==> src/rtl/alu_issue_pkg.sv <==
// Shared ALU constants, field encodings and issue-buffer types.
// The ALU datapath imports this package too, so both sides agree on the select codes.
package alu_issue_pkg;

    // ALU select codes
    localparam logic [3:0] ALU_AND  = 4'b0000;
    localparam logic [3:0] ALU_OR   = 4'b0001;
    localparam logic [3:0] ALU_ADD  = 4'b0010;
    localparam logic [3:0] ALU_SLL  = 4'b0011;
    localparam logic [3:0] ALU_SRL  = 4'b0100;
    localparam logic [3:0] ALU_SUB  = 4'b0110;
    localparam logic [3:0] ALU_SLT  = 4'b0111;
    localparam logic [3:0] ALU_SLTU = 4'b1011;
    localparam logic [3:0] ALU_NOR  = 4'b1100;

    // aluOp encodings from the main decoder
    localparam logic [1:0] ALUOP_ADD   = 2'b00;
    localparam logic [1:0] ALUOP_SUB   = 2'b01;
    localparam logic [1:0] ALUOP_RTYPE = 2'b10;
    localparam logic [1:0] ALUOP_ITYPE = 2'b11;

    // R-type funct fields
    localparam logic [5:0] FUNCT_ADD  = 6'b100000;
    localparam logic [5:0] FUNCT_ADDU = 6'b100001;
    localparam logic [5:0] FUNCT_SUB  = 6'b100010;
    localparam logic [5:0] FUNCT_SUBU = 6'b100011;
    localparam logic [5:0] FUNCT_AND  = 6'b100100;
    localparam logic [5:0] FUNCT_OR   = 6'b100101;
    localparam logic [5:0] FUNCT_NOR  = 6'b100111;
    localparam logic [5:0] FUNCT_SLT  = 6'b101010;
    localparam logic [5:0] FUNCT_SLTU = 6'b101011;
    localparam logic [5:0] FUNCT_SLL  = 6'b000000;
    localparam logic [5:0] FUNCT_SRL  = 6'b000010;

    // I-type opcodes
    localparam logic [5:0] OPC_ADDI  = 6'b001000;
    localparam logic [5:0] OPC_ADDIU = 6'b001001;
    localparam logic [5:0] OPC_ANDI  = 6'b001100;
    localparam logic [5:0] OPC_ORI   = 6'b001101;
    localparam logic [5:0] OPC_SLTI  = 6'b001010;
    localparam logic [5:0] OPC_SLTIU = 6'b001011;

    typedef enum logic [1:0] {
        EMPTY = 2'd0,
        ONE   = 2'd1,
        TWO   = 2'd2
    } issue_state_t;

    typedef struct packed {
        logic [3:0]  code;
        logic [31:0] op_a;
        logic [31:0] op_b;
        logic [4:0]  shamt;
    } issue_entry_t;

    localparam issue_entry_t RESET_ENTRY = '{code: ALU_ADD, op_a: 32'd0, op_b: 32'd0, shamt: 5'd0};

    function automatic int entry_count(input issue_state_t s);
        case (s)
            EMPTY:   return 0;
            ONE:     return 1;
            default: return 2;
        endcase
    endfunction

endpackage

==> src/rtl/alu_issue_decode.sv <==
// Combinational ALU control decode: aluOp/funct/opcode to a select code plus a legal flag.
module alu_decode
    import alu_issue_pkg::*;
(
    input  logic [1:0] aluOp,
    input  logic [5:0] funct,
    input  logic [5:0] opcode,
    output logic [3:0] code,
    output logic       legal
);

    always_comb begin
        code  = ALU_ADD;
        legal = 1'b0;
        case (aluOp)
            ALUOP_ADD: begin
                code  = ALU_ADD;
                legal = 1'b1;
            end
            ALUOP_SUB: begin
                code  = ALU_SUB;
                legal = 1'b1;
            end
            ALUOP_RTYPE: begin
                legal = 1'b1;
                case (funct)
                    FUNCT_ADD, FUNCT_ADDU: code = ALU_ADD;
                    FUNCT_SUB, FUNCT_SUBU: code = ALU_SUB;
                    FUNCT_AND:             code = ALU_AND;
                    FUNCT_OR:              code = ALU_OR;
                    FUNCT_NOR:             code = ALU_NOR;
                    FUNCT_SLT:             code = ALU_SLT;
                    FUNCT_SLTU:            code = ALU_SLTU;
                    FUNCT_SLL:             code = ALU_SLL;
                    FUNCT_SRL:             code = ALU_SRL;
                    default:               legal = 1'b0;
                endcase
            end
            default: begin
                legal = 1'b1;
                case (opcode)
                    OPC_ADDI, OPC_ADDIU: code = ALU_ADD;
                    OPC_ANDI:            code = ALU_AND;
                    OPC_ORI:             code = ALU_OR;
                    OPC_SLTI:            code = ALU_SLT;
                    OPC_SLTIU:           code = ALU_SLTU;
                    default:             legal = 1'b0;
                endcase
            end
        endcase
    end

endmodule

==> src/rtl/alu_issue.sv <==
// Two-entry issue buffer between decode and the ALU; decodes the ALU select code on entry
// and presents the oldest entry (head register) to the EX stage.
module alu_issue
    import alu_issue_pkg::*;
#(
    parameter int DEPTH = 2
) (
    input  logic        clk,
    input  logic        rst_n,
    input  logic        in_valid,
    output logic        in_ready,
    input  logic [1:0]  aluOp,
    input  logic [5:0]  funct,
    input  logic [5:0]  opcode,
    input  logic [31:0] opA,
    input  logic [31:0] opB,
    input  logic [4:0]  shamtIn,
    input  logic        flush,
    output logic        out_valid,
    input  logic        out_ready,
    output logic [3:0]  aluControlInput,
    output logic [31:0] firstOperand,
    output logic [31:0] secondOperand,
    output logic [4:0]  shamt,
    output logic        illegal
);

    issue_state_t state;
    issue_state_t next_state;
    issue_entry_t head;
    issue_entry_t second;
    issue_entry_t incoming;

    logic [3:0] dec_code;
    logic       dec_legal;
    logic       accept;
    logic       legal_accept;
    logic       transfer;

    alu_decode u_decode (
        .aluOp  (aluOp),
        .funct  (funct),
        .opcode (opcode),
        .code   (dec_code),
        .legal  (dec_legal)
    );

    assign incoming     = '{code: dec_code, op_a: opA, op_b: opB, shamt: shamtIn};
    assign accept       = in_valid && in_ready;
    assign legal_accept = accept && dec_legal;
    assign transfer     = out_valid && out_ready;

    always_ff @(posedge clk) begin
        if (!rst_n) begin
            state <= EMPTY;
        end else begin
            state <= next_state;
        end
    end

    always_comb begin
        next_state = state;
        if (flush) begin
            next_state = EMPTY;
        end else begin
            case (state)
                EMPTY: begin
                    if (legal_accept) next_state = ONE;
                end
                ONE: begin
                    if (legal_accept && !transfer)      next_state = TWO;
                    else if (!legal_accept && transfer) next_state = EMPTY;
                end
                TWO: begin
                    if (transfer) next_state = ONE;
                end
                default: next_state = EMPTY;
            endcase
        end
    end

    // Handshake outputs depend only on the state register, so out_ready never reaches in_ready.
    always_comb begin
        out_valid = (state != EMPTY);
        in_ready  = (entry_count(state) < DEPTH);
    end

    // Flush leaves the head untouched; out_valid drops, so its stale contents are harmless.
    always_ff @(posedge clk) begin
        if (!rst_n) begin
            head    <= RESET_ENTRY;
            second  <= RESET_ENTRY;
            illegal <= 1'b0;
        end else begin
            illegal <= accept && !dec_legal;
            if (!flush) begin
                case (state)
                    EMPTY: begin
                        if (legal_accept) head <= incoming;
                    end
                    ONE: begin
                        if (legal_accept && transfer) head   <= incoming;
                        else if (legal_accept)        second <= incoming;
                    end
                    TWO: begin
                        if (transfer) head <= second;
                    end
                    default: ;
                endcase
            end
        end
    end

    assign aluControlInput = head.code;
    assign firstOperand    = head.op_a;
    assign secondOperand   = head.op_b;
    assign shamt           = head.shamt;

endmodule
==> config.mk <==
export PLATFORM = ihp-sg13g2
export DESIGN_NAME = alu_issue
export DESIGN_NICKNAME = d
export VERILOG_FILES = /design/src/rtl/alu_issue_pkg.sv /design/src/rtl/alu_issue_decode.sv /design/src/rtl/alu_issue.sv
export SDC_FILE = /design/constraint.sdc
export NUM_CORES = 1
export LEC_CHECK = 0
export BUFFER_PORTS_ARGS = -buffer_cell sg13g2_buf_4
export CORE_ASPECT_RATIO = 2
export CORE_MARGIN = 20
export CORE_UTILIZATION = 51
export DETAILED_ROUTE_END_ITERATION = 10
export GPL_ROUTABILITY_DRIVEN = 0
export PLACE_DENSITY = 0.78
export SYNTH_ARGS = -nofsm -noshare
export SYNTH_HDL_FRONTEND = slang
export SYNTH_SLANG_ARGS = --single-unit
==> constraint.sdc <==
create_clock -name clk -period 1.2 [get_ports clk]
set_input_delay 0.06 -clock clk [delete_from_list [all_inputs] [get_ports clk]]
set_output_delay 0.06 -clock clk [all_outputs]
set_load 0.03 [all_outputs]
# == Word level (Yosys, flattened, before mapping) ==
# Cells that the tools add are included.
# totals
ff_bits,149
latch_bits,0
mem_bits_rw,0
mem_bits_ro,0
inputBits,88
out_inout_bits,76
n_memories,0
# op_classes
n_addsub,0
multipliers,0
div_mod_pow,0
order_cmp,1
eq_ne,24
n_shift,0
muxes,16
n_bitwise,3
n_reduce_logical,23
# op_table
operator,n
two-way mux 73 bit,3
one-hot mux 73 bit (3 select lines),1
"equality test 6 bit, second input constant",9
"equality test 6 x 4 -> 1 bit, second input constant",6
"< comparator 32 x 3 -> 1 bit, second input constant",1
one-hot mux 4 bit (8 select lines),1
one-hot mux 4 bit (4 select lines),1
one-hot mux 4 bit (3 select lines),1
OR reduction 11 bit,1
two-way mux 2 bit,4
logical AND 1 bit,7
"equality test 6 x 2 -> 1 bit, second input constant",1
zero test 6 bit,1
"!= test 2 bit, second input constant",3
one-hot mux 2 bit (3 select lines),1
OR reduction 2 bit,3
OR reduction 6 bit,1
AND reduction 5 bit,1
"equality test 2 x 1 -> 1 bit, second input constant",2
"equality test 2 bit, second input constant",2
zero test 2 bit,2
one-hot mux 2 bit (2 select lines),1
AND reduction 4 bit,1
zero test 1 bit,3
7 further kinds,10

# == Depth between registers and ports, before layout ==
# Gate-level depths: netlist of run 1.
# depth
ltp_word,10
depth_mapped,10
mapped_depth_nobuf,6

# == By module ==
# Synthesis of run 1 repeated with hierarchy kept, for this count alone.
# hier_totals
cells_unflattened,725
area_unflattened_um2,13961.7
# by_module_without_submodules
module,n_inst,cells_per_inst,area_each_um2,seq_area_each_um2
alu_issue,1,681,13537.2,7299.3
alu_decode,1,44,424.5,0.0

# == Worst setup path before layout of run 1 ==
# No wires, ideal clock.
# synth_path
kind,register -> register
from,register state[1]
to,"register head, in the netlist secondOperand[23]"
setup_time_ps,123
arrival_ps,1174
t_required_ps,1077
path_slack_ps,-97
path_stages_with_launch,10
n_path_buf,3
period_less_slack_ps,1297
path_cell_list,dfrbpq_1 -> buf_1 -> inv_1 -> nor2_1 -> a22oi_1 -> o21ai_1 -> o21ai_1 -> buf_8 -> buf_16 -> mux2_2
# synth_between
elab_chain_len,8
# synth_lines
item,line_no,source
start: declaration,alu_issue.sv:28,issue_state_t state;
start signal: assignment,alu_issue.sv:57,state <= next_state;
equality test 2 x 1 -> 1 bit / zero test 2 bit (equally long branches),alu_issue_pkg.sv:59,case (s)
one-hot mux 2 bit (2 select lines) *,alu_issue_pkg.sv:59,
< comparator 32 x 3 -> 1 bit *,alu_issue.sv:85,in_ready = (entry_count(state) < DEPTH);
net in_ready,alu_issue.sv:11,"output logic in_ready,"
logical AND 1 bit *,alu_issue.sv:49,assign accept = in_valid && in_ready;
logical AND 1 bit *,alu_issue.sv:50,assign legal_accept = accept && dec_legal;
logical AND 1 bit,alu_issue.sv:102,if (legal_accept && transfer) head <= incoming;
!= test 2 bit (no source line),-,
AND reduction 5 bit (no source line) *,-,
end signal: assignment,alu_issue.sv:99,if (legal_accept) head <= incoming;
end signal: assignment,alu_issue.sv:102,
end signal: assignment,alu_issue.sv:106,if (transfer) head <= second;
end: declaration,alu_issue.sv:30,issue_entry_t head;
# Mark *: on every way through the listed nets, which the timed path passes. The rest lies on a longest branch.
# A chain may end at the register's enable or synchronous reset.

# == Worst setup path in the final report of run 1 ==
# layout_path
from,register state[1]
to,"register head, in the netlist secondOperand[26]"
# layout_between
elab_chain_len,8
# layout_lines
item,line_no
equality test 2 x 1 -> 1 bit / zero test 2 bit (equally long branches),"alu_issue_pkg.sv:59, alu_issue.sv:97"
one-hot mux 2 bit (2 select lines),alu_issue_pkg.sv:59
< comparator 32 x 3 -> 1 bit,alu_issue.sv:85
logical AND 1 bit,alu_issue.sv:49
logical AND 1 bit,alu_issue.sv:50
logical AND 1 bit,alu_issue.sv:102
!= test 2 bit (no source line),-
AND reduction 5 bit (no source line),-
# Parallel ways exist; a longest one is shown, timed or not.

==> results of run 1 <==
==> worst max path at each step <==
stage / start / to
after CTS: state[1] / second[33]
after global routing: state[1] / firstOperand[27]
after floorplan: funct[3] / second[59]
final: state[1] / secondOperand[26]
after global placement: funct[1] / firstOperand[8]
after detailed placement: funct[1] / second[14]
==> kinds of logic (layout without fill, tap and decap cells) <==
| logic type | count (synthesis) | count (layout) |
|---|---|---|
| multiplexers | 143 | 143 |
| AO/OA/AOI/OAI | 96 | 96 |
| XOR/XNOR | 1 | 1 |
| buffers and inverters | 75 | 456 |
| other | 1 | 149 |
| flip-flops | 149 | 149 |
| AND/OR/NAND/NOR | 345 | 345 |
==> through the flow <==
step | power (W) | setup TNS [ps] | utilization (%) | cells
CTS | 0.01414 | -5134 | 76.13 | 1332
floorplan | 0.007747 | -628.1 | - | 958
global placement | 0.008214 | -19970 | 65.40 | 1189
detailed placement | 0.008230 | -27690 | 65.45 | 1191
finish | 0.01418 | -2303 | 77.53 | 1339
global route | 0.01457 | -10700 | 77.53 | 1339
==> synthesized netlist by cell type <==
| cell | number | share of area (%) |
|---|---|---|
| o21ai_1 | 11 | 0.66 |
| inv_2 | 1 | 0.048 |
| dlygate4sd2_1 | 14 | 1.4 |
| or3_1 | 1 | 0.085 |
| and4_1 | 1 | 0.097 |
| inv_1 | 8 | 0.29 |
| a221oi_1 | 3 | 0.29 |
| nand3b_1 | 3 | 0.25 |
| nor3_2 | 1 | 0.11 |
| mux2_1 | 99 | 12 |
| or4_1 | 1 | 0.097 |
| or3_2 | 1 | 0.097 |
| a21o_1 | 1 | 0.085 |
| nand2b_1 | 5 | 0.30 |
| dfrbpq_1 | 149 | 49 |
| buf_1 | 28 | 1.4 |
| a21oi_1 | 78 | 4.7 |
| a22oi_1 | 3 | 0.22 |
| nor2_1 | 14 | 0.68 |
| and3_1 | 1 | 0.085 |
| or2_1 | 3 | 0.18 |
| nor4_1 | 3 | 0.22 |
| nor2b_2 | 1 | 0.085 |
| xor2_1 | 1 | 0.097 |
| nor3_1 | 9 | 0.54 |
| buf_4 | 1 | 0.097 |
| tiehi | 1 | 0.048 |
| or2_2 | 1 | 0.072 |
| buf_2 | 1 | 0.060 |
| nand2_1 | 149 | 7.2 |
| nand3_1 | 2 | 0.12 |
| and2_1 | 143 | 8.6 |
| mux2_2 | 44 | 5.8 |
| nor2b_1 | 6 | 0.36 |
| buf_8 | 11 | 1.7 |
| buf_16 | 11 | 3.3 |
==> layer usage <==
| metal | GRT usage (%) | routed length (µm) |
|---|---|---|
| Metal5 | 0 | 0 |
| Metal4 | 0.1969 | 1247 |
| Metal3 | 13.64 | 13370 |
| Metal2 | 27.34 | 19900 |
==> timing repair <==
| item | 4_1_cts | 5_1_grt |
|---|---|---|
| setup endpoints to repair | 136 | 146 |
| resized for setup | 27 | 27 |
| hold buffers | 75 | 0 |
| pin swaps | 6 | 6 |
| setup buffers | 6 | 7 |
| endpoints found under the hold margin | 134 | 0 |
==> layout make-up <==
class | count | area [µm²] | area share [%]
clock buffer | 49 | 1504 | 6.735
clock inverter | 11 | 59.88 | 0.2681
inverter | 9 | 56.25 | 0.2519
multi-input combinational | 585 | 6508 | 29.14
sequential | 149 | 7303 | 32.70
tie | 149 | 1081 | 4.842
timing repair buffer | 387 | 5819 | 26.06
==> placed cells by master (no fill, tap or decap), types with 3 or more instances in the layout <==
cell type,n
a221oi_1,3
nor4_1,3
and2_1,143
nand3b_1,3
dfrbpq_1,147
buf_16,35
mux2_1,99
nor3_1,7
nand2b_1,5
buf_4,173
mux2_2,44
inv_1,18
dlygate4sd3_1,75
a21oi_1,76
buf_2,22
nor2_1,12
a22oi_1,3
buf_1,79
nand2_1,149
o21ai_1,11
nor3_2,3
buf_8,52
nor2b_1,5
tiehi,149
or2_1,3
==> flip-flops by register name, summed over array words and instances (netlist names) <==
| register | flops |
|---|---|
| aluControlInput | 4 |
| firstOperand | 32 |
| illegal | 1 |
| second | 73 |
| secondOperand | 32 |
| shamt | 5 |
| state | 2 |
==> power groups by stage <==
stage / Combinational, W / Clock [W] / Sequential (W)
6_report: 0.00144 / 0.00575 / 0.00699
5_1_grt: 0.00154 / 0.00604 / 0.00700
4_1_cts: 0.00137 / 0.00579 / 0.00698
3_5_place_dp: 0.00119 / 0 / 0.00704
3_3_place_gp: 0.00118 / 0 / 0.00703
2_1_floorplan: 0.000597 / 0 / 0.00715
==> critical path: stages (launching register included) <==
cell and delay [ps]:
dfrbpq_2 210, inv_4 30, nor2_2 60, buf_2 110, buf_8 100, buf_2 130, buf_4 150, nand2_1 90
a21oi_1 120, mux2_2 140
==> summary.md, run 1 <==
### Status
* **status** finished, violations left
* **violations in the final reports** fanout limit, setup timing

### Clocking
* **number of sinks on the clock net** 149
* **maximum level of the CTS H-tree** 5
* **number of clock buffers inserted by TritonCTS** 49
* **CTS root buf** buf_8
* **clock slew at the register clock pins of the worst setup and hold paths** 30 ps
* **TritonCTS clock tree** built
* **number of buffers on the longest clock path** 3
* **clock latency on the worst-skew pair** 370 ps

### Floorplanning
* **number of well taps** 0
* **die area** 0.04561 mm²
* **height of the chip** 282.7 µm
* **Die Span X** 161.3 µm
* **Cell Rows** 63
* **number of placed I/O pins** 164
* **Initial Util** 52.14%
* **Core Footprint** 0.02881 mm²

### Timing
* **max-slew violation total from the final report** 0
* **hold slack final** 71.09 ps
* **worst max-slew margin expressed relative to the limit** 90.81%
* **Worst Tran Pin Value** 230.4 ps
* **minimum setup slack in the final design** -54.20 ps
* **final count of hold timing violations** 0
* **max-fanout violation count** 1
* **Setup violations, final** 106
* **Final Cycle Share** 104.5%
* **time the worst path needs with I/O delays and setup** 1254 ps
* **Max Clock Freq** 797.3 MHz
* **Clock Skew** 6.609 ps
* **RSZ-0062 raised after global routing** true

### Routing
* **DR DRC count** 0
* **initial DRC count** 296
* **number of nets with antenna violations after detailed routing** 0
* **number of vias in the routed layout** 7159
* **Pre-Repair DR Iteration Count** 5
* **mean number of vias per cell** 5.347
* **Routed wire per std cell** 25.78 µm
* **Routed Wire Length** 34530 µm

### Worst setup path
* **worst reg-to-reg path cell count** 9
* **sort of element at the end of the critical path** flop
* **data required time of the worst path** 1450 ps
* **type of element launching the critical path** flop
* **maximum net fanout on the critical path** 8
* **CP Class** flop to flop
* **minimum setup slack among reg-to-reg paths** -50 ps
* **Data arrival, critical path** 1500 ps
* **endpoint of the worst register-to-register path** secondOperand[26]
* **reg2reg start** state[1]

### Pwr
* **power dissipated by switching net loads** 0.002464 W
* **logic gate share of total power** 10.2%
* **portion of total power attributed to the clock network** 40.6%
* **peak supply drop** 0.01377 V
* **total power per unit cell area** 634.9 mW/mm²
* **total internal power** 0.01171 W
* **switching part of the total power** 17.38%
* **Sequential Power Share** 49.3%
* **leakage** 635.6 nW

### Synthesis
* **mux cell area share after synthesis** 17.81%
* **syn avg cell area** 18.54 µm²
* **area of the mapped netlist** 0.01502 mm²
* **synthesized flop and latch total** 149
* **Cell variety after synth** 36
* **post-synthesis compound-gate area fraction** 5.968%
* **xor and xnor fraction of the mapped netlist area** 0.09665%
* **simple-gate share of the synthesized area** 19.22%
* **sequential cell area fraction in the yosys report** 48.60%
* **number of standard cells after synthesis** 810
* **main combinational cell family by area after synthesis** simple AND/OR/NAND/NOR gates
* **YS warnings** 1

### Final layout
* **number of fill cells in the layout** 1112
* **post-route cell area** 0.02233 mm²
* **final layout net count** 1418
* **area growth from synthesis to layout** 48.70%
* **antenna diode instance count** 0
* **share of final-layout standard cells stronger than drive strength 1** 25.47%

### Flow run
* **number of max-cap violations** 0

### Worst hold path
* **worst min-delay path endpoint** second[72]
* **Min-Delay Path Class** input port to flop
* **cell depth of the worst hold path** 4
* **worst min-delay path startpoint** opcode[0]

### Placed design
* **placement-stage cell area** 0.01885 mm²
* **Port Buffer Count** 163
* **Place WS** -399.9 ps
* **HPWL after detailed placement** 23730 µm

### GRT
* **pin count of the biggest net entering global routing** 17
* **number of global-route vias before repair** 7212
* **antenna violations before repair** 0
* **overall track demand over capacity in global routing** 9.898%
* **wire length of the first global-routing pass** 51340 µm
* **gr ovfl total** 0

No activity file was read; power rests on OpenSTA's default activity.
==> run 2, diff against run 1 <==
CELL_PAD_IN_SITES_DETAIL_PLACEMENT = 0   (was not set)
CELL_PAD_IN_SITES_GLOBAL_PLACEMENT = 1   (was not set)
CORE_UTILIZATION = 41   (was 51)
PLACE_DENSITY = not set   (was 0.78)
PLACE_DENSITY_LB_ADDON = 0.1   (was not set)
==> run 2 against run 1 <==
  * The run still ends with fanout limit, setup timing unresolved
  * Global-route usage shrank 2.0 points
  * Clock power hardly changed
  * Critical path depth unchanged
  * Sequential power about the same
  * Highest routed layer is now Metal5
==> summary.md, run 2 (synthesized netlist as in run 1, its figures left out) <==
### Timing
* **max-fanout violation count** 1, unchanged
* **Setup TNS Final** -2841 ps, -537.9 ps
* **minimum setup slack in the final design** -53.79 ps, +0.4080 ps
* **Final Cycle Share** 104.5%, about the same
* **Max Clock Freq** 797.6 MHz, about the same
* **time the worst path needs with I/O delays and setup** 1254 ps, -0.4080 ps
* **worst max-slew margin expressed relative to the limit** 89.45%, -1.4 points
* **RSZ-0062 raised after global routing** true
* **Clock Skew** 6.167 ps, -0.4419 ps
* **max-slew violation total from the final report** 0, unchanged
* **Worst Tran Pin Value** 264.5 ps, +34.02 ps
* **Setup violations, final** 114, +7.5%
* **final count of hold timing violations** 0, unchanged

### Worst setup path
* **largest stage delay on the critical path** 210 ps, about the same
* **sort of element at the end of the critical path** flop
* **cell chain of the critical path** nand2b_1 -> nor2_1 -> o21ai_1 -> o21ai_1 -> o21ai_1 -> buf_8 -> buf_8 -> buf_8 -> mux2_2
* **CP Class** flop to flop
* **Data arrival, critical path** 1510 ps, about the same
* **data required time of the worst path** 1450 ps, about the same
* **Critical-path top delay cell** dfrbpq_2
* **number of buffers and inverters on the critical path** 3, -2
* **minimum setup slack among reg-to-reg paths** -50 ps, about the same
* **type of element launching the critical path** flop
* **largest delay contributor family on the critical path** buffers and inverters
* **maximum net fanout on the critical path** 8, unchanged

### Pwr
* **peak supply drop** 0.008072 V, -41%
* **PnR Total Power** 0.01410 W, -0.58%
* **leakage** 1026 nW, +61%
* **total power per unit cell area** 632.1 mW/mm², -0.44%

### Clocking
* **clock latency on the worst-skew pair** 370 ps, about the same
* **number of sinks on the clock net** 149, unchanged
* **number of clock buffers inserted by TritonCTS** 49, unchanged
* **clock slew at the register clock pins of the worst setup and hold paths** 30 ps, about the same
* **maximum level of the CTS H-tree** 5, unchanged
* **number of buffers on the longest clock path** 3, unchanged
* **TritonCTS clock tree** built
* **CTS root buf** buf_8

### Final layout
* **share of final-layout standard cells stronger than drive strength 1** 24.70%, -0.77 points
* **final layout net count** 1419, +0.071%
* **max reg flops** 73, unchanged
* **area growth from synthesis to layout** 48.50%
* **area occupied by multi-input gates** 0.006501 mm², -0.11%
* **Sequential cell area** 0.007303 mm², unchanged
* **antenna diode instance count** 0, unchanged
* **commonest cells after routing, fill and taps aside** buf_4 (167), nand2_1 (149), tiehi (149), dfrbpq_1 (147), and2_1 (143)
* **number of fill cells in the layout** 1839, +65%
* **utilization of the core after routing** 62.49%, -15 points
* **most common cell after layout, fill and taps aside** buf_4
* **Biggest register** second
* **post-route cell area** 0.02230 mm², -0.14%

### Routing
* **number of vias in the routed layout** 6603, -7.8%
* **DR DRC count** 0, unchanged
* **Routed Wire Length** 31310 µm, -9.3%
* **initial DRC count** 272, -8.1%
* **mean number of vias per cell** 4.928, -7.8%
* **Pre-Repair DR Iteration Count** 4, -1
* **Routed wire per std cell** 23.37 µm, -9.4%
* **Routed Metal2 length** 17360 µm, -13%
* **Metal4 wire len** 376 µm, -70%
* **Metal3 layer wire length in the routed design** 13570 µm, +1.5%
* **number of nets with antenna violations after detailed routing** 0, unchanged

### Floorplanning
* **Initial Util** 42.08%, -10 points
* **die area** 0.05447 mm², +19%
* **Die Span X** 175.3 µm, +8.7%
* **number of well taps** 0, unchanged
* **number of placed I/O pins** 164, unchanged
* **height of the chip** 310.7 µm, +9.9%
* **Cell Rows** 70, +11%
* **Core Footprint** 0.03569 mm², +24%

### GRT
* **pin count of the biggest net entering global routing** 17, unchanged
* **antenna violations before repair** 0, unchanged
* **number of global-route vias before repair** 7307, +1.3%
* **grt peak-use layer** Metal2
* **global-route Metal2 utilization** 20.19%, -7.2 points
* **Metal3 GRT Util** 12.12%, -1.5 points
* **gr ovfl total** 0, unchanged
* **wire length of the first global-routing pass** 49280 µm, -4.0%
* **overall track demand over capacity in global routing** 7.877%, -2.0 points
* **Metal4 routing resource usage after global routing** 0.08159%, -0.12 points

### Placed design
* **HPWL after detailed placement** 24300 µm, +2.4%
* **Port Buffer Count** 163, unchanged
* **placement-stage cell area** 0.01898 mm², +0.64%

### Worst hold path
* **Min-Delay Path Class** input port to flop

### Status
* **status** finished, violations left
* **violations in the final reports** fanout limit, setup timing

### Flow run
* **number of max-cap violations** 0, unchanged

[run 2: worst paths after layout]
check                    end  cells after the start        from
max          firstOperand[5]                      9    state[1]
min               second[72]                      4   opcode[0]
max reg2reg  firstOperand[5]                      9    state[1]
min reg2reg       second[69]                      2  second[69]
[run 2: area by class of cell]
cell class	instances	share of cell area, %
inverters	9	0.2522
flip-flops and latches	149	32.75
multi-input cells	585	29.15
clock buffers	49	6.745
tie cells	149	4.849
repair buffers	388	25.99
clock inverters	11	0.2685
[run 2: what timing repair did]
| item | 4_1_cts | 5_1_grt |
|---|---|---|
| setup endpoints to repair | 126 | 144 |
| setup buffers | 3 | 16 |
| hold buffers | 76 | 0 |
| hold endpoints to repair | 137 | 0 |
| gates resized for setup | 8 | 29 |
| pin swaps | 2 | 1 |
[run 2: metal layers]
layer,vias up,part of all wire (%)
Metal1,3718,-
Metal2,2836,55
Metal3,47,43
Metal4,2,1.2
Metal5,-,0.0064
[run 2: through the flow]
step	cells	hold slack (ps)	setup slack, ps
after floorplan	958	118.7	-16.91
after global placement	1184	206.8	-205.0
after detailed placement	1185	206.2	-241.8
after CTS	1324	26.86	-54.96
after global routing	1340	39.84	-152.0
final	1340	35.65	-53.79
[run 2: worst reg2reg max path: stages, from the launching register on]
cell and delay [ps]:
dfrbpq_2 210, nand2b_1 90, nor2_1 40, o21ai_1 50, o21ai_1 100, o21ai_1 140, buf_8 140, buf_8 100
buf_8 90, mux2_2 170
[run 2: report_power, final]
group          internal [W]  total [W]  switching, W
combinational      0.000792    0.00138      0.000586
clock               0.00398    0.00573       0.00175
sequential          0.00693    0.00698     0.0000587
==> run 3, diff against run 2 <==
SYNTH_HIERARCHICAL = 1   (was not set)
==> run 3 against run 2 <==
  * The flow finishes with violations (fanout limit)
  * Via count down 2.6%
  * Cell area decreased by 3.2%
  * Register-to-register slack better by 95 ps
  * Critical endpoint is now second[52]
  * Largest cell class unchanged
  * Largest power group unchanged
  * Highest routed layer is now Metal4
==> summary.md, run 3 <==
### Floorplanning
* **number of well taps** 0, unchanged
* **Cell Rows** 68, -2.9%
* **height of the chip** 301.0 µm, -3.1%
* **Die Span X** 170.5 µm, -2.8%
* **number of placed I/O pins** 164, unchanged
* **Initial Util** 41.76%, -0.32 points
* **die area** 0.05131 mm², -5.8%
* **Core Footprint** 0.03344 mm², -6.3%

### Timing
* **time the worst path needs with I/O delays and setup** 1158 ps, -95.41 ps
* **Worst Tran Pin Value** 176.0 ps, -88.47 ps
* **max-fanout violation count** 1, unchanged
* **Final Cycle Share** 96.53%, -8.0 points
* **final count of hold timing violations** 0, unchanged
* **Max Clock Freq** 863.3 MHz, +8.2%
* **Setup violations, final** 0, -100%
* **worst max-slew margin expressed relative to the limit** 92.98%, +3.5 points
* **max-slew violation total from the final report** 0, unchanged
* **RSZ-0062 raised after global routing** true
* **Clock Skew** 5.666 ps, -0.5010 ps
* **Setup TNS Final** 0 ps, +2841 ps

### Synthesis
* **leading cell types by total area after synthesis** dfrbpq_1 (52%), mux2_1 (19%), nand4_1 (5.8%), and2_1 (4.9%), o21ai_1 (4.9%)
* **synthesized flop and latch total** 149, unchanged
* **simple-gate share of the synthesized area** 17.48%, -1.7 points
* **syn avg cell area** 19.26 µm², +3.9%
* **mux cell area share after synthesis** 19.10%, +1.3 points
* **number of standard cells after synthesis** 725, -10%
* **post-synthesis compound-gate area fraction** 5.639%, -0.33 points
* **YS warnings** 4, +3
* **count leader, synth** dfrbpq_1
* **main combinational cell family by area after synthesis** multiplexers
* **area of the mapped netlist** 0.01396 mm², -7.0%
* **most common flop cell mapped by yosys** dfrbpq_1
* **Cell variety after synth** 29, -19%
* **xor and xnor fraction of the mapped netlist area** 0.1040%, +0.0073 points
* **Yosys top cell area share** 52.28%, +3.7 points
* **sequential cell area fraction in the yosys report** 52.28%, +3.7 points
* **cell taking the most area after synthesis** dfrbpq_1
* **top cells by instance count after synthesis** dfrbpq_1 (149), mux2_1 (147), nand2_1 (82)

### Final layout
* **share of final-layout standard cells stronger than drive strength 1** 23.82%, -0.88 points
* **area growth from synthesis to layout** 54.62%
* **number of fill cells in the layout** 1678, -8.8%
* **Sequential cell area** 0.007299 mm², about the same
* **Biggest register** second
* **most common cell after layout, fill and taps aside** buf_4
* **area occupied by multi-input gates** 0.005917 mm², -9.0%
* **utilization of the core after routing** 64.56%, +2.1 points
* **antenna diode instance count** 0, unchanged
* **max reg flops** 73, unchanged
* **commonest cells after routing, fill and taps aside** buf_4 (183), dfrbpq_1 (149), tiehi (149), mux2_1 (147)
* **final layout net count** 1347, -5.1%

### Routing
* **Routed wire per std cell** 23.83 µm, +2.0%
* **number of nets with antenna violations after detailed routing** 0, unchanged
* **mean number of vias per cell** 5.073, +3.0%
* **Routed Wire Length** 30220 µm, -3.5%
* **DR DRC count** 0, unchanged
* **Pre-Repair DR Iteration Count** 5, +1
* **number of vias in the routed layout** 6433, -2.6%
* **initial DRC count** 214, -21%

### Pwr
* **leakage** 925.9 nW, -9.7%
* **switching part of the total power** 17.21%, +0.19 points
* **peak supply drop** 0.01365 V, +69%
* **Sequential Power Share** 49.9%, +0.3 points
* **power dissipated by switching net loads** 0.002398 W, about the same
* **logic gate share of total power** 8.8%, -1.0 points
* **total internal power** 0.01153 W, -1.4%
* **portion of total power attributed to the clock network** 41.3%, +0.6 points
* **total power per unit cell area** 645.4 mW/mm², +2.1%

### GRT
* **number of global-route vias before repair** 7028, -3.8%
* **overall track demand over capacity in global routing** 8.107%, +0.23 points
* **pin count of the biggest net entering global routing** 17, unchanged
* **wire length of the first global-routing pass** 46990 µm, -4.6%
* **antenna violations before repair** 0, unchanged
* **gr ovfl total** 0, unchanged

### Clocking
* **CTS root buf** buf_8
* **number of buffers on the longest clock path** 3, unchanged
* **number of clock buffers inserted by TritonCTS** 49, unchanged
* **maximum level of the CTS H-tree** 5, unchanged
* **TritonCTS clock tree** built
* **clock latency on the worst-skew pair** 370 ps, about the same
* **number of sinks on the clock net** 149, unchanged
* **clock slew at the register clock pins of the worst setup and hold paths** 30 ps, about the same

### Status
* **status** finished, violations left
* **violations in the final reports** fanout limit

### Worst setup path
* **sort of element at the end of the critical path** flop
* **minimum setup slack among reg-to-reg paths** 40 ps, +100 ps
* **data required time of the worst path** 1450 ps, about the same
* **Data arrival, critical path** 1410 ps, -100 ps
* **CP Class** flop to flop
* **type of element launching the critical path** flop
* **maximum net fanout on the critical path** 8, unchanged

### Placed design
* **Port Buffer Count** 163, unchanged
* **HPWL after detailed placement** 23440 µm, -3.5%

### Worst hold path
* **Min-Delay Path Class** input port to flop

### Flow run
* **number of max-cap violations** 0, unchanged

## run 3: changes by cell type in the layout (fill, tap and decap cells not counted), moves of 16 or more
cell     previous run  this run
o21ai_1            11        75
mux2_1             99       147
mux2_2             44         0
buf_4             167       183
a21oi_1            76         4
nand4_1             0        74
nand2_1           149        82
and2_1            143        74
## run 3: final timing paths
check                          from                end  depth (start not counted)
setup / recovery           state[1]         second[52]                          7
hold / removal             aluOp[1]         second[70]                          5
setup reg to reg           state[1]         second[52]                          7
hold reg to reg   secondOperand[30]  secondOperand[30]                          2
## run 3: worst max-delay path, cell delays in order (launching register included)
cell and delay (ps):
dfrbpq_1 180, nand3b_1 140, nor4_2 170, buf_8 150, buf_16 90, buf_2 80, mux2_1 160, and2_1 80
## run 3: through the flow
step / cell area [µm²] / worst slack (ps) / hold WS (ps) / total power, W / cells
6_report: 21590 / 41.62 / 75.15 / 0.01393 / 1268
5_1_grt: 21590 / -27.39 / 91.90 / 0.01437 / 1268
4_1_cts: 21280 / 6.454 / 61.07 / 0.01400 / 1258
3_5_place_dp: 18490 / -293.3 / 228.3 / 0.008061 / 1124
3_3_place_gp: 18490 / -294.9 / 227.6 / 0.008057 / 1123
2_1_floorplan: 15260 / -59.07 / 159.1 / 0.007551 / 873
## run 3: cells by family (layout without fill, tap and decap cells)
group / after synthesis / after routing
simple gates: 266 / 266
flops: 149 / 149
mux: 147 / 147
compound gates: 85 / 85
buf+inv: 76 / 471
other cells: 1 / 149
xor+xnor: 1 / 1
## run 3: timing repair
item | in CTS | in global routing
hold endpoints to repair | 140 | 0
hold buffers | 74 | 0
cloned | 0 | 0
resized for setup | 4 | 33
setup buffers | 0 | 10
setup endpoints to repair | 21 | 97
pin swaps | 0 | 10
## run 3: power groups by stage
| stage | clock network, W | registers, W | logic (W) |
|---|---|---|---|
| 6_report | 0.00576 | 0.00695 | 0.00123 |
| 5_1_grt | 0.00609 | 0.00696 | 0.00133 |
| 4_1_cts | 0.00584 | 0.00695 | 0.00121 |
| 3_5_place_dp | 0 | 0.00701 | 0.00105 |
| 3_3_place_gp | 0 | 0.00701 | 0.00105 |
| 2_1_floorplan | 0 | 0.00710 | 0.000447 |
## run 3: final cells by class
| type | instances | share of cell area, % |
|---|---|---|
| clock buffer | 49 | 6.968 |
| clock inverter | 11 | 0.2774 |
| inverter | 9 | 0.2269 |
| multi-input combinational | 499 | 27.41 |
| sequential | 149 | 33.81 |
| tie | 149 | 5.009 |
| timing repair buffer | 402 | 26.30 |
## run 3: metal layers
metal / vias to the layer above / wire (µm) / GRT usage (%) / part of all wire [%]
Metal2: 2763 / 16510 / 20.75 / 55
Metal4: 0 / 299 / 0 / 0.99
Metal5: - / 0 / 0 / 0
Metal3: 53 / 13420 / 12.57 / 44
Metal1: 3617 / - / - / -
